## src/rtl/sram_arbiter_pkg.sv

```systemverilog
// Shared types and defaults for the core/host SRAM arbiter.
package sram_arbiter_pkg;

   typedef enum logic [1:0] {
      ARB_C = 2'd0,
      ARB_H = 2'd1,
      HLOCK = 2'd2
   } arb_state_e;

   localparam int A_BITS        = 8;
   localparam int D_BITS        = 8;
   localparam int MAX_BURST_DEF = 4;

endpackage

```

## src/rtl/sram_arbiter_if.sv

```systemverilog
// Core, host and SRAM-side signals of the arbiter, grouped as one bus.
interface sram_arbiter_if #(
   parameter int AW = 8,
   parameter int DW = 8
);
   logic          c_req;
   logic          c_we;
   logic [AW-1:0] c_addr;
   logic [DW-1:0] c_wdata;
   logic          c_gnt;
   logic          c_stall;
   logic          c_rvalid;

   logic          h_req;
   logic          h_we;
   logic          h_lock;
   logic [AW-1:0] h_addr;
   logic [DW-1:0] h_wdata;
   logic          h_gnt;
   logic          h_rvalid;

   logic [DW-1:0] rdata;

   logic          mem_en;
   logic          mem_we;
   logic [AW-1:0] mem_addr;
   logic [DW-1:0] mem_wdata;
   logic [DW-1:0] mem_rdata;

   modport slave (
      input  c_req, c_we, c_addr, c_wdata,
      input  h_req, h_we, h_lock, h_addr, h_wdata,
      input  mem_rdata,
      output c_gnt, c_stall, c_rvalid,
      output h_gnt, h_rvalid, rdata,
      output mem_en, mem_we, mem_addr, mem_wdata
   );

   modport master (
      output c_req, c_we, c_addr, c_wdata,
      output h_req, h_we, h_lock, h_addr, h_wdata,
      output mem_rdata,
      input  c_gnt, c_stall, c_rvalid,
      input  h_gnt, h_rvalid, rdata,
      input  mem_en, mem_we, mem_addr, mem_wdata
   );
endinterface

```

## src/rtl/sram_arbiter_rd_track.sv

```systemverilog
// Registered read-return flags: one cycle after a read grant, rvalid rises.
module sram_arbiter_rd_track (
   input  logic clk_i,
   input  logic rst_n_i,
   input  logic c_rd_i,
   input  logic h_rd_i,
   output logic c_rvalid_o,
   output logic h_rvalid_o
);

   logic rd_c_q;
   logic rd_h_q;

   always_ff @(posedge clk_i or negedge rst_n_i) begin
      if (!rst_n_i) begin
         rd_c_q <= 1'b0;
         rd_h_q <= 1'b0;
      end else begin
         rd_c_q <= c_rd_i;
         rd_h_q <= h_rd_i;
      end
   end

   assign c_rvalid_o = rd_c_q;
   assign h_rvalid_o = rd_h_q;

endmodule

```

## src/rtl/sram_arbiter.sv

```systemverilog
// Two-port SRAM arbiter: core load/store path vs host/DMA, with bounded host lock.
//
//   state | meaning
//   ARB_C | core granted last; host wins contention
//   ARB_H | host granted last (unlocked) or reset; core wins contention
//   HLOCK | host owns the bus; core wins only after max_burst locked grants
module sram_arbiter
   import sram_arbiter_pkg::*;
#(
   parameter int ADDR_WIDTH = A_BITS,
   parameter int DATA_WIDTH = D_BITS,
   parameter int MAX_BURST  = MAX_BURST_DEF
) (
   input  logic           clk_i,
   input  logic           rst_n_i,
   sram_arbiter_if.slave  bus_if
);

   localparam int             BW       = $clog2(MAX_BURST + 1);
   localparam logic [BW-1:0]  BCNT_MAX = BW'(MAX_BURST);

   arb_state_e              state_q, state_d;
   logic [BW-1:0]           bcnt_q, bcnt_d;
   logic                    c_gnt;
   logic                    h_gnt;
   logic                    mem_we;
   logic [ADDR_WIDTH-1:0]   mem_addr;
   logic [DATA_WIDTH-1:0]   mem_wdata;

   always_ff @(posedge clk_i or negedge rst_n_i) begin
      if (!rst_n_i) begin
         state_q <= ARB_H;
         bcnt_q  <= '0;
      end else begin
         state_q <= state_d;
         bcnt_q  <= bcnt_d;
      end
   end

   // Grants are forced low while reset is asserted, not just held by state.
   always_comb begin
      c_gnt = 1'b0;
      h_gnt = 1'b0;
      if (rst_n_i) begin
         case (state_q)
            ARB_C: begin
               h_gnt = bus_if.h_req;
               c_gnt = bus_if.c_req & ~bus_if.h_req;
            end
            HLOCK: begin
               if (bus_if.c_req && (bcnt_q == BCNT_MAX)) begin
                  c_gnt = 1'b1;
               end else begin
                  h_gnt = bus_if.h_req;
                  c_gnt = bus_if.c_req & ~bus_if.h_req;
               end
            end
            default: begin
               c_gnt = bus_if.c_req;
               h_gnt = bus_if.h_req & ~bus_if.c_req;
            end
         endcase
      end
   end

   always_comb begin
      state_d = state_q;
      bcnt_d  = bcnt_q;
      if (c_gnt) begin
         state_d = ARB_C;
         bcnt_d  = '0;
      end else if (h_gnt) begin
         if (bus_if.h_lock) begin
            state_d = HLOCK;
            if (bcnt_q != BCNT_MAX) bcnt_d = bcnt_q + 1'b1;
         end else begin
            state_d = ARB_H;
            bcnt_d  = '0;
         end
      end
   end

   always_comb begin
      mem_we    = 1'b0;
      mem_addr  = '0;
      mem_wdata = '0;
      if (c_gnt) begin
         mem_we    = bus_if.c_we;
         mem_addr  = bus_if.c_addr;
         mem_wdata = bus_if.c_wdata;
      end else if (h_gnt) begin
         mem_we    = bus_if.h_we;
         mem_addr  = bus_if.h_addr;
         mem_wdata = bus_if.h_wdata;
      end
   end

   assign bus_if.c_gnt     = c_gnt;
   assign bus_if.h_gnt     = h_gnt;
   assign bus_if.c_stall   = bus_if.c_req & ~c_gnt;
   assign bus_if.mem_en    = c_gnt | h_gnt;
   assign bus_if.mem_we    = mem_we;
   assign bus_if.mem_addr  = mem_addr;
   assign bus_if.mem_wdata = mem_wdata;
   assign bus_if.rdata     = bus_if.mem_rdata;

   sram_arbiter_rd_track u_rd_track (
      .clk_i      (clk_i),
      .rst_n_i    (rst_n_i),
      .c_rd_i     (c_gnt & ~bus_if.c_we),
      .h_rd_i     (h_gnt & ~bus_if.h_we),
      .c_rvalid_o (bus_if.c_rvalid),
      .h_rvalid_o (bus_if.h_rvalid)
   );

endmodule

```

## src/flat_wrapper.sv

```systemverilog
// flat-port wrapper written by rule: the top's interface ports become plain ports
module sram_arbiter_flat import sram_arbiter_pkg::*;
#(
   parameter int ADDR_WIDTH = A_BITS,
   parameter int DATA_WIDTH = D_BITS,
   parameter int MAX_BURST  = MAX_BURST_DEF
)
  (clk_i, rst_n_i, bus_if_c_req, bus_if_c_we, bus_if_c_addr, bus_if_c_wdata, bus_if_h_req, bus_if_h_we, bus_if_h_lock, bus_if_h_addr, bus_if_h_wdata, bus_if_mem_rdata, bus_if_c_gnt, bus_if_c_stall, bus_if_c_rvalid, bus_if_h_gnt, bus_if_h_rvalid, bus_if_rdata, bus_if_mem_en, bus_if_mem_we, bus_if_mem_addr, bus_if_mem_wdata);
  sram_arbiter_if #(.AW(8), .DW(8)) bus_if_i ();
  input  logic clk_i;
  input  logic rst_n_i;
  input wire logic [$bits(bus_if_i.c_req)-1:0] bus_if_c_req;
  input wire logic [$bits(bus_if_i.c_we)-1:0] bus_if_c_we;
  input wire logic [$bits(bus_if_i.c_addr)-1:0] bus_if_c_addr;
  input wire logic [$bits(bus_if_i.c_wdata)-1:0] bus_if_c_wdata;
  input wire logic [$bits(bus_if_i.h_req)-1:0] bus_if_h_req;
  input wire logic [$bits(bus_if_i.h_we)-1:0] bus_if_h_we;
  input wire logic [$bits(bus_if_i.h_lock)-1:0] bus_if_h_lock;
  input wire logic [$bits(bus_if_i.h_addr)-1:0] bus_if_h_addr;
  input wire logic [$bits(bus_if_i.h_wdata)-1:0] bus_if_h_wdata;
  input wire logic [$bits(bus_if_i.mem_rdata)-1:0] bus_if_mem_rdata;
  output wire logic [$bits(bus_if_i.c_gnt)-1:0] bus_if_c_gnt;
  output wire logic [$bits(bus_if_i.c_stall)-1:0] bus_if_c_stall;
  output wire logic [$bits(bus_if_i.c_rvalid)-1:0] bus_if_c_rvalid;
  output wire logic [$bits(bus_if_i.h_gnt)-1:0] bus_if_h_gnt;
  output wire logic [$bits(bus_if_i.h_rvalid)-1:0] bus_if_h_rvalid;
  output wire logic [$bits(bus_if_i.rdata)-1:0] bus_if_rdata;
  output wire logic [$bits(bus_if_i.mem_en)-1:0] bus_if_mem_en;
  output wire logic [$bits(bus_if_i.mem_we)-1:0] bus_if_mem_we;
  output wire logic [$bits(bus_if_i.mem_addr)-1:0] bus_if_mem_addr;
  output wire logic [$bits(bus_if_i.mem_wdata)-1:0] bus_if_mem_wdata;
  assign bus_if_i.c_req = bus_if_c_req;
  assign bus_if_i.c_we = bus_if_c_we;
  assign bus_if_i.c_addr = bus_if_c_addr;
  assign bus_if_i.c_wdata = bus_if_c_wdata;
  assign bus_if_i.h_req = bus_if_h_req;
  assign bus_if_i.h_we = bus_if_h_we;
  assign bus_if_i.h_lock = bus_if_h_lock;
  assign bus_if_i.h_addr = bus_if_h_addr;
  assign bus_if_i.h_wdata = bus_if_h_wdata;
  assign bus_if_i.mem_rdata = bus_if_mem_rdata;
  assign bus_if_c_gnt = bus_if_i.c_gnt;
  assign bus_if_c_stall = bus_if_i.c_stall;
  assign bus_if_c_rvalid = bus_if_i.c_rvalid;
  assign bus_if_h_gnt = bus_if_i.h_gnt;
  assign bus_if_h_rvalid = bus_if_i.h_rvalid;
  assign bus_if_rdata = bus_if_i.rdata;
  assign bus_if_mem_en = bus_if_i.mem_en;
  assign bus_if_mem_we = bus_if_i.mem_we;
  assign bus_if_mem_addr = bus_if_i.mem_addr;
  assign bus_if_mem_wdata = bus_if_i.mem_wdata;
  sram_arbiter #(.ADDR_WIDTH(ADDR_WIDTH), .DATA_WIDTH(DATA_WIDTH), .MAX_BURST(MAX_BURST)) u_core (.clk_i(clk_i), .rst_n_i(rst_n_i), .bus_if(bus_if_i));
endmodule
```

## config.mk

```make
export PLATFORM = asap7
export DESIGN_NAME = sram_arbiter_flat
export DESIGN_NICKNAME = d
export VERILOG_FILES = /design/src/rtl/sram_arbiter_pkg.sv /design/src/rtl/sram_arbiter_if.sv /design/src/rtl/sram_arbiter_rd_track.sv /design/src/rtl/sram_arbiter.sv /design/src/flat_wrapper.sv
export SDC_FILE = /design/constraint.sdc
export NUM_CORES = 1
export LEC_CHECK = 0
export BUFFER_PORTS_ARGS = -buffer_cell BUFx2_ASAP7_75t_R
export CAP_MARGIN = 20
export CORE_ASPECT_RATIO = 1.2
export CORE_MARGIN = 1
export CORE_UTILIZATION = 25
export CORNER = BC
export DETAILED_ROUTE_END_ITERATION = 10
export PLACE_DENSITY_LB_ADDON = 0.2
export SLEW_MARGIN = 20
export SYNTH_ARGS = -nofsm -noshare
export SYNTH_HDL_FRONTEND = slang
export SYNTH_HIERARCHICAL = 1
export SYNTH_MINIMUM_KEEP_SIZE = 0
export SYNTH_SLANG_ARGS = --single-unit
```

## constraint.sdc

```tcl
# times in ps, capacitances in fF
create_clock -name clk_i -period 280 [get_ports clk_i]
set_input_delay 42 -clock clk_i [delete_from_list [all_inputs] [get_ports clk_i]]
set_output_delay 42 -clock clk_i [all_outputs]
set_load 1 [all_outputs]
```

==> results of run 1 <==
[report_power, final]
part	total [uW]	internal, uW	switching (uW)
clock network	32.5	18.8	13.7
logic	54.4	30.9	23.5
registers	34.2	30.5	3.75
total	121	80.2	41.0
[metal layers]
| metal | wire [microns] | share of wire | GRT usage | up-vias |
|---|---|---|---|---|
| M7 | 0 | 0 | 0 | - |
| M6 | 0 | 0 | 0 | 0 |
| M5 | 44 | 0.15 | 0.0402 | 0 |
| M2 | 93 | 0.33 | 0.0925 | 439 |
| M4 | 39 | 0.14 | 0.0291 | 53 |
| M3 | 109 | 0.38 | 0.0842 | 80 |
| M1 | - | - | - | 368 |
[path summary, 6_finish.rpt]
check	start	endpoint	slack, ps	cells after the start
max	u_core/bcnt_q[0]$_DFFE_PN0P_	bus_if_mem_wdata[4]	24	7
min	rst_n_i	u_core/bcnt_q[2]$_DFFE_PN0P_	12	1
max reg2reg	u_core/bcnt_q[0]$_DFFE_PN0P_	u_core/bcnt_q[2]$_DFFE_PN0P_	85	6
min reg2reg	u_core/state_q[1]$_DFFE_PN0P_	u_core/state_q[1]$_DFFE_PN0P_	44	1
max in group asynchronous	rst_n_i	u_core/state_q[0]$_DFFE_PN1P_	244	1
min in group clk_i	bus_if_c_we	u_core/u_rd_track/c_rvalid_o$_DFF_PN0_	22	2
[through the flow]
stage	util	worst slack, ps	hold WS (ps)
final	0.407	24.3	12.4
after global routing	0.407	14.9	12.2
after floorplan	-	80.6	16.2
after CTS	0.407	25.1	12.5
after global placement	0.399	57.6	44.9
after detailed placement	0.399	55.9	43.7
[layout make-up]
class / count / area share
multi-input combinational: 46 / 0.349
tie: 7 / 0.0207
timing repair buffer: 61 / 0.300
tap: 48 / 0.0945
inverter: 9 / 0.0364
sequential: 7 / 0.179
clock buffer: 4 / 0.0197
[logic make-up (layout without fill, tap and decap cells)]
group | after synthesis | after routing | share of synthesized area
buf+inv | 21 | 74 | 0.172
flops | 7 | 7 | 0.277
simple gates | 16 | 16 | 0.151
compound gates | 30 | 30 | 0.390
other cells | 2 | 7 | 0.00915
[registers in the layout, indices dropped and copies added (netlist names)]
| register | flops |
|---|---|
| u_core/bcnt_q | 3 |
| u_core/state_q | 2 |
| u_core/u_rd_track/c_rvalid_o | 1 |
| u_core/u_rd_track/h_rvalid_o | 1 |
[placed cells by master, fill, tap and decap left out]
cell type	n
AND2x2	3
AND3x1	1
AND4x1	1
AND5x1	1
AO21x1	3
AO21x2	1
AO22x1	9
AO22x2	8
AOI211x1	1
BUFx2	65
DFFASRHQNx1	7
INVx1	5
INVx3	2
INVx4	2
NAND2x1	4
NOR2x1	3
OA211x2	1
OA21x2	6
OAI21x1	1
OR2x2	3
TIEHIx1	7
[worst register-to-register path, stage delays in order, from the launching register on]
cell and delay (ps):
DFFASRHQNx1 51, NAND2x1 20, OAI21x1 12, AO21x2 29, INVx4 21, AND5x1 32
OA21x2 17
==> impl_metrics.toml, run 1 <==
[placement]
placed_cells = 178
hpwl_microns = 251
placed_area_sq_um = 14.5
io_buffers = 61
gp_congestion = 0.487

[cells_and_area]
multi_input_area_sq_um = 5.18
layout.nets = 182
final-seq-area_sq_um = 2.65
synthToLayoutAreaGrowth_pct = 54.9
drive_gt1_frac = 0.679
fillCellCount = 198
stdcell_area_sq_um = 14.8
finalNonFillerCells = 182
diodes = 0

[clock_tree]
clock_latency_ps = 27
ctsLongestPathBuffers = 2
cts_tree = "built"
ctsResizeCount = 0
htreeDepth = 1
root_buffer = "BUFx2"
clock_sinks = 7
postCtsSetupRepairBufs = 0
clkTransAtPathRegs_ps = 11
ctsHoldBuffers = 0
numCtsBuffers = 3

[run]
max_cap_violations = 0

[global_routing]
grt_max_degree = 22
grt_pass1_vias = 929
grt-ovfl-total = 0
grt_util_all_layers = 0.0494
grt_first_pass_wirelength_microns = 425

[setup_path]
cp-start-kind = "flip-flop"
crit_family = "compound AO/OA/AOI/OAI gates"
critPathBufInv = 3
path_cells = "NAND2x1 -> OAI21x1 -> INVx1 -> AO21x1 -> INVx4 -> AO22x1 -> BUFx2"
arrival_ps = 214
critical_path_class = "flip-flop to output port"
cpMaxStageDelayCell = "DFFASRHQNx1"
path_max_fanout = 19
cpPeakStageDelay_ps = 51
end_kind = "output port"
cp.required_ps = 238

[drt]
wl_per_cell_microns = 1.57
firstDrtPassIters = 3
drc = 0
viasPerCell = 5.16
drt_wl_total_microns = 286
via_count = 940
antenna_left = 0
first_iter_violations = 3

[synth]
syn_avg_cell_area_sq_um = 0.126
syn-instance-count = 76
synth_commonest_cells = "AO22x1 (9), AO22x2 (8), BUFx2 (8)"
synth_top_area_cell = "DFFASRHQNx1"
yosys.cell_types.count = 23
netlist_area_sq_um = 9.56
synthArstFlopShare = 1.00
synth_seq_area_share = 0.277
synthTopCellsByArea = "DFFASRHQNx1 (28%), AO22x1 (12%), AO22x2 (12%)"
synth_top_flop_cell = "DFFASRHQNx1"
synth_top_area_frac = 0.277
synth_seq_cells = 7
synth_most_common_cell = "AO22x1"
yosysWarnings = 34

[floorplanning]
rows = 24
coreArea_sq_um = 36.4
die_x_microns = 7.65
start_util = 0.263
die_area_sq_um = 67.1
ios = 78
die_h_microns = 8.78

[sta]
fin_crit_ps = 256
slew_headroom = 0.832
clock-skew-final_ps = 1.58
period_share = 0.913
max_freq_ghz = 3.91
final_hold_viol_count = 0
final_max_slew_viol_count = 0
setup_viol = 0
worst_pin_slew_ps = 53.7
tns_ps = 0
rsz0062_at_grt = "false"

[power_and_ir_drop]
finalPower_uw = 121
peakVddDrop_mv = 2.82
powerDensity_nw_per_um2 = 8180
leakage_uw = 0.00729

[hold_path]
hold_path_class = "input pin to async pin"

[outcome]
outcome = "finished, final reports clean"
No activity file was read; power rests on OpenSTA's default activity.
==> run 2: changes to the inputs <==
--- a/config.mk
+++ b/config.mk
@@ -5,13 +5,14 @@
 export SDC_FILE = /design/constraint.sdc
 export NUM_CORES = 1
 export LEC_CHECK = 0
-export BUFFER_PORTS_ARGS = -buffer_cell BUFx2_ASAP7_75t_R
+export BUFFER_PORTS_ARGS = -buffer_cell BUFx3_ASAP7_75t_R
 export CAP_MARGIN = 20
 export CORE_ASPECT_RATIO = 1.2
 export CORE_MARGIN = 1
 export CORE_UTILIZATION = 25
 export CORNER = BC
 export DETAILED_ROUTE_END_ITERATION = 10
+export MAX_ROUTING_LAYER = M5
 export PLACE_DENSITY_LB_ADDON = 0.2
 export SLEW_MARGIN = 20
 export SYNTH_ARGS = -nofsm -noshare
==> run 2 against run 1 <==
Effect of this change:
- global-route usage rose by 2.6 points
- power increased by 7.3%
- worst setup slack worse by 0.48 ps
- register-to-register slack about the same
- cell area up 6.0%
- count of clock-buffer cells in the layout unchanged
- sequential cell count is the same
- sequential share of layout area decreased by 1.0 points
- largest power group unchanged
==> impl_metrics.toml, run 2 (synthesis gave the netlist of run 1 again) <==
[sta]
final_hold_viol_count = 0
fin_crit_ps = 256
worst_pin_slew_ps = 56.4
rsz0062_at_grt = "false"
fin_ws_ps = 23.8
slew_headroom = 0.824
whs_ps = 7.71
max_freq_ghz = 3.90
clock-skew-final_ps = 1.74
final_max_slew_viol_count = 0
setup_viol = 0
tns_ps = 0
period_share = 0.915

[cells_and_area]
drive_gt1_frac = 0.679
layout.nets = 182
regMostFlops = "u_core/bcnt_q"
stdcell_area_sq_um = 15.7
diodes = 0
final_cell_mix = "BUFx3 (61), AO22x1 (9), AO22x2 (8)"
final_common_cell = "BUFx3"
largest_reg_flops = 3
top_regs = "u_core/bcnt_q x3, u_core/state_q x2"
synthToLayoutAreaGrowth_pct = 64.2

[drt]
wl_per_cell_microns = 1.70
drt_wl_total_microns = 310
drc = 0
m2Wirelength_microns = 98
wl_m3_microns = 132
dr_wl_m4_microns = 37
first_iter_violations = 10
antenna_left = 0
via_count = 932
firstDrtPassIters = 3
viasPerCell = 5.12

[floorplanning]
die_h_microns = 8.78
ios = 78
die_area_sq_um = 67.1
rows = 24
coreArea_sq_um = 36.4
die_x_microns = 7.65
start_util = 0.263

[run]
max_cap_violations = 0

[placement]
pre_cts_ws_ps = 55.3
gp_congestion = 0.491
io_buffers = 61
hpwl_microns = 269
placed_area_sq_um = 15.4

[setup_path]
critical_path_class = "flip-flop to output port"
path_cells = "NAND2x1 -> OAI21x1 -> INVx1 -> AO21x1 -> INVx4 -> AO22x1 -> BUFx3"
setup.worst_path.start = "u_core/bcnt_q[0]$_DFFE_PN0P_"
worstRegToRegCells = 6
crit_end = "bus_if_mem_wdata[7]"
arrival_ps = 214
cp.required_ps = 238
r2r_slack_ps = 85
end_kind = "output port"
cpMaxStageDelayCell = "DFFASRHQNx1"
path_max_fanout = 19
cp-start-kind = "flip-flop"
rr_startpoint = "u_core/bcnt_q[0]$_DFFE_PN0P_"
reg2reg_to = "u_core/bcnt_q[2]$_DFFE_PN0P_"
cpPeakStageDelay_ps = 52

[power_and_ir_drop]
leakage_uw = 0.00869
powerDensity_nw_per_um2 = 8280
peakVddDrop_mv = 3.06

[global_routing]
grt_util_all_layers = 0.0752
grt_first_pass_wirelength_microns = 482
grt_max_degree = 22
grt-ovfl-total = 0
grt_pass1_vias = 1004

[clock_tree]
ctsResizeCount = 0
cts_tree = "built"
clkTransAtPathRegs_ps = 11
clock_latency_ps = 28
clock_sinks = 7
ctsHoldBuffers = 0
numCtsBuffers = 3
root_buffer = "BUFx2"
ctsLongestPathBuffers = 2
postCtsSetupRepairBufs = 0
htreeDepth = 1

[hold_path]
hold_path_class = "input pin to async pin"

[outcome]
outcome = "finished, final reports clean"
[run 2: critical path: cells and delay by family (launching register included)]
kind,cells,cell delay [ps]
flops,1,52
buf+inv,3,42
simple gates,1,19
compound gates,3,69
[run 2: worst min-delay path by stage]
stage	slack [ps]	startpoint	cells after the start	endpoint
3_5_place_dp	44	rst_n_i	1	u_core/state_q[0]$_DFFE_PN1P_
5_1_grt	6	rst_n_i	1	u_core/bcnt_q[0]$_DFFE_PN0P_
4_1_cts	7	rst_n_i	1	u_core/bcnt_q[0]$_DFFE_PN0P_
2_1_floorplan	16	rst_n_i	0	u_core/state_q[0]$_DFFE_PN1P_
3_3_place_gp	44	rst_n_i	1	u_core/state_q[0]$_DFFE_PN1P_
6_report	8	rst_n_i	1	u_core/bcnt_q[0]$_DFFE_PN0P_
[run 2: layer usage]
layer	up-vias	GRT usage	part of all wire
M4	53	0.0353	0.12
M2	440	0.104	0.32
M1	368	-	-
M3	71	0.105	0.43
M7	-	-	0
M5	0	0.0439	0.14
M6	0	-	0
[run 2: through the flow]
step / cells / util / total power, uW
after floorplan: 81 / - / 69.1
after global placement: 178 / 0.423 / 97.4
after detailed placement: 178 / 0.423 / 98.0
after CTS: 182 / 0.431 / 132
after global routing: 182 / 0.431 / 137
final: 182 / 0.431 / 130
[run 2: final cells by class]
type                       count  area, sq um
multi-input combinational     46         5.18
sequential                     7         2.65
tie                            7        0.306
clock buffer                   4        0.292
inverter                       9        0.539
tap                           48         1.40
timing repair buffer          61         5.34
fill                         206         20.7
[run 2: power breakdown]
| group | switching (uW) | internal (uW) |
|---|---|---|
| clock network | 14.2 | 18.8 |
| registers | 3.89 | 30.5 |
| logic | 24.1 | 38.5 |
==> run 3: changes to the inputs <==
--- a/config.mk
+++ b/config.mk
@@ -13,7 +13,6 @@
 export CORNER = BC
 export DETAILED_ROUTE_END_ITERATION = 10
 export MAX_ROUTING_LAYER = M5
-export PLACE_DENSITY_LB_ADDON = 0.2
 export SLEW_MARGIN = 20
 export SYNTH_ARGS = -nofsm -noshare
 export SYNTH_HDL_FRONTEND = slang
==> run 3 against run 2 <==
Effect of this change:
- sequential cell count unchanged
- sequential power about the same
- worst setup slack better by 0.49 ps
- core utilization unchanged
- critical path depth unchanged
- global-route usage down 0.64 points
- combinational power about the same
- critical path type unchanged
- worst hold slack better by 1.1 ps
==> impl_metrics.toml, run 3 (synthesis gave the netlist of run 1 again) <==
[outcome]
outcome = "finished, final reports clean"

[setup_path]
reg2reg_to = "u_core/bcnt_q[2]$_DFFE_PN0P_"
r2r_slack_ps = 87
arrival_ps = 214
cp.required_ps = 238
cpPeakStageDelay_ps = 52
path_max_fanout = 19
worstRegToRegCells = 6
crit_family = "compound AO/OA/AOI/OAI gates"
cp-start-kind = "flip-flop"
crit_end = "bus_if_mem_addr[3]"
end_kind = "output port"
setup.worst_path.start = "u_core/bcnt_q[0]$_DFFE_PN0P_"
rr_startpoint = "u_core/bcnt_q[0]$_DFFE_PN0P_"
critical_path_class = "flip-flop to output port"
path_cells = "NAND2x1 -> OAI21x1 -> INVx1 -> AO21x1 -> INVx4 -> AO22x2 -> BUFx3"
critPathBufInv = 3
cpMaxStageDelayCell = "DFFASRHQNx1"
cp.depth = 7

[cells_and_area]
post-route-util = 0.431
final_cell_mix = "BUFx3 (61), AO22x1 (9), AO22x2 (8)"
diodes = 0
synthToLayoutAreaGrowth_pct = 64.2
fillCellCount = 210
layout.nets = 182
drive_gt1_frac = 0.679
finalNonFillerCells = 182
largest_reg_flops = 3
stdcell_area_sq_um = 15.7
final_common_cell = "BUFx3"
regMostFlops = "u_core/bcnt_q"
top_regs = "u_core/bcnt_q x3, u_core/state_q x2"

[floorplanning]
die_x_microns = 7.65
coreArea_sq_um = 36.4
rows = 24
ios = 78
start_util = 0.263
die_h_microns = 8.78
die_area_sq_um = 67.1

[drt]
m2Wirelength_microns = 88
drt_wl_total_microns = 288
wl_per_cell_microns = 1.58
firstDrtPassIters = 2
viasPerCell = 5.27
drc = 0
wl_m3_microns = 108
dr_wl_m4_microns = 44
via_count = 960
antenna_left = 0
first_iter_violations = 23

[power_and_ir_drop]
peakVddDrop_mv = 2.54
swShare = 0.319
p_comb_frac = 0.483
p_int_uw = 87.8
power_frac_clock = 0.250
leakage_uw = 0.00869
powerDensity_nw_per_um2 = 8210
p_sw_uw = 41.2
power_frac_seq = 0.267

[clock_tree]
cts_tree = "built"
root_buffer = "BUFx2"
ctsHoldBuffers = 0
clock_sinks = 7
ctsLongestPathBuffers = 2
htreeDepth = 1
clock_latency_ps = 27
postCtsSetupRepairBufs = 0
clkTransAtPathRegs_ps = 10
numCtsBuffers = 3
ctsResizeCount = 0

[placement]
placed_cells = 178
placed_area_sq_um = 15.4
hpwl_microns = 254
gp_congestion = 0.501
io_buffers = 61

[run]
max_cap_violations = 0

[hold_path]
hold_path_class = "input pin to async pin"

[sta]
tns_ps = 0
rsz0062_at_grt = "false"
slew_headroom = 0.823
final_max_slew_viol_count = 0
clock-skew-final_ps = 1.16
max_freq_ghz = 3.91
fin_crit_ps = 256
setup_viol = 0
worst_pin_slew_ps = 56.6
whs_ps = 8.78
period_share = 0.913
final_hold_viol_count = 0

[global_routing]
grt_max_degree = 22
grt_first_pass_wirelength_microns = 447
grt_pass1_vias = 896
grt-ovfl-total = 0
grt_util_all_layers = 0.0688
[run 3: cell counts in the layout (fill, tap and decap cells not counted)]
Identical to the previous run, type by type.
[run 3: through the flow]
step	total power, uW	setup slack (ps)
after detailed placement	97.7	54.9
after floorplan	69.1	80.6
after CTS	130	24.0
final	129	24.3
after global placement	97.4	56.9
after global routing	134	13.8
[run 3: power groups by stage]
stage | Combinational [uW] | Clock [uW] | Sequential [uW]
global placement | 62.5 | 0 | 34.9
CTS | 62.9 | 33.0 | 34.4
global route | 65.1 | 34.2 | 34.7
finish | 62.3 | 32.2 | 34.4
detailed placement | 62.8 | 0 | 34.9
floorplan | 34.7 | 0 | 34.4
[run 3: layer usage]
metal  share of wire  vias to the layer above  track usage
M3              0.38                       88       0.0874
M4              0.15                       62       0.0383
M7                 0                        -            -
M6                 0                        0            -
M2              0.31                      442       0.0958
M1                 -                      368            -
M5              0.16                        0       0.0446
[run 3: worst reg2reg max path, stage by stage (launching register included)]
cell and delay (ps):
DFFASRHQNx1 52, NAND2x1 20, OAI21x1 12, AO21x2 29, INVx4 18, AND5x1 33
OA21x2 16
[run 3: cell type report]
type | instances | area [sq um] | area share
clock buffer | 4 | 0.292 | 0.0186
tie | 7 | 0.306 | 0.0195
timing repair buffer | 61 | 5.34 | 0.340
inverter | 9 | 0.539 | 0.0344
tap | 48 | 1.40 | 0.0891
sequential | 7 | 2.65 | 0.169
multi-input combinational | 46 | 5.18 | 0.330
[run 3: how the worst min path moves through the flow]
stage          startpoint                             to  slack [ps]  cells past startpoint
6_report          rst_n_i   u_core/bcnt_q[0]$_DFFE_PN0P_           9                      1
5_1_grt           rst_n_i   u_core/bcnt_q[0]$_DFFE_PN0P_           8                      1
4_1_cts           rst_n_i   u_core/bcnt_q[0]$_DFFE_PN0P_           9                      1
3_5_place_dp      rst_n_i  u_core/state_q[0]$_DFFE_PN1P_          44                      1
3_3_place_gp      rst_n_i  u_core/state_q[0]$_DFFE_PN1P_          44                      1
2_1_floorplan     rst_n_i  u_core/state_q[0]$_DFFE_PN1P_          16                      0
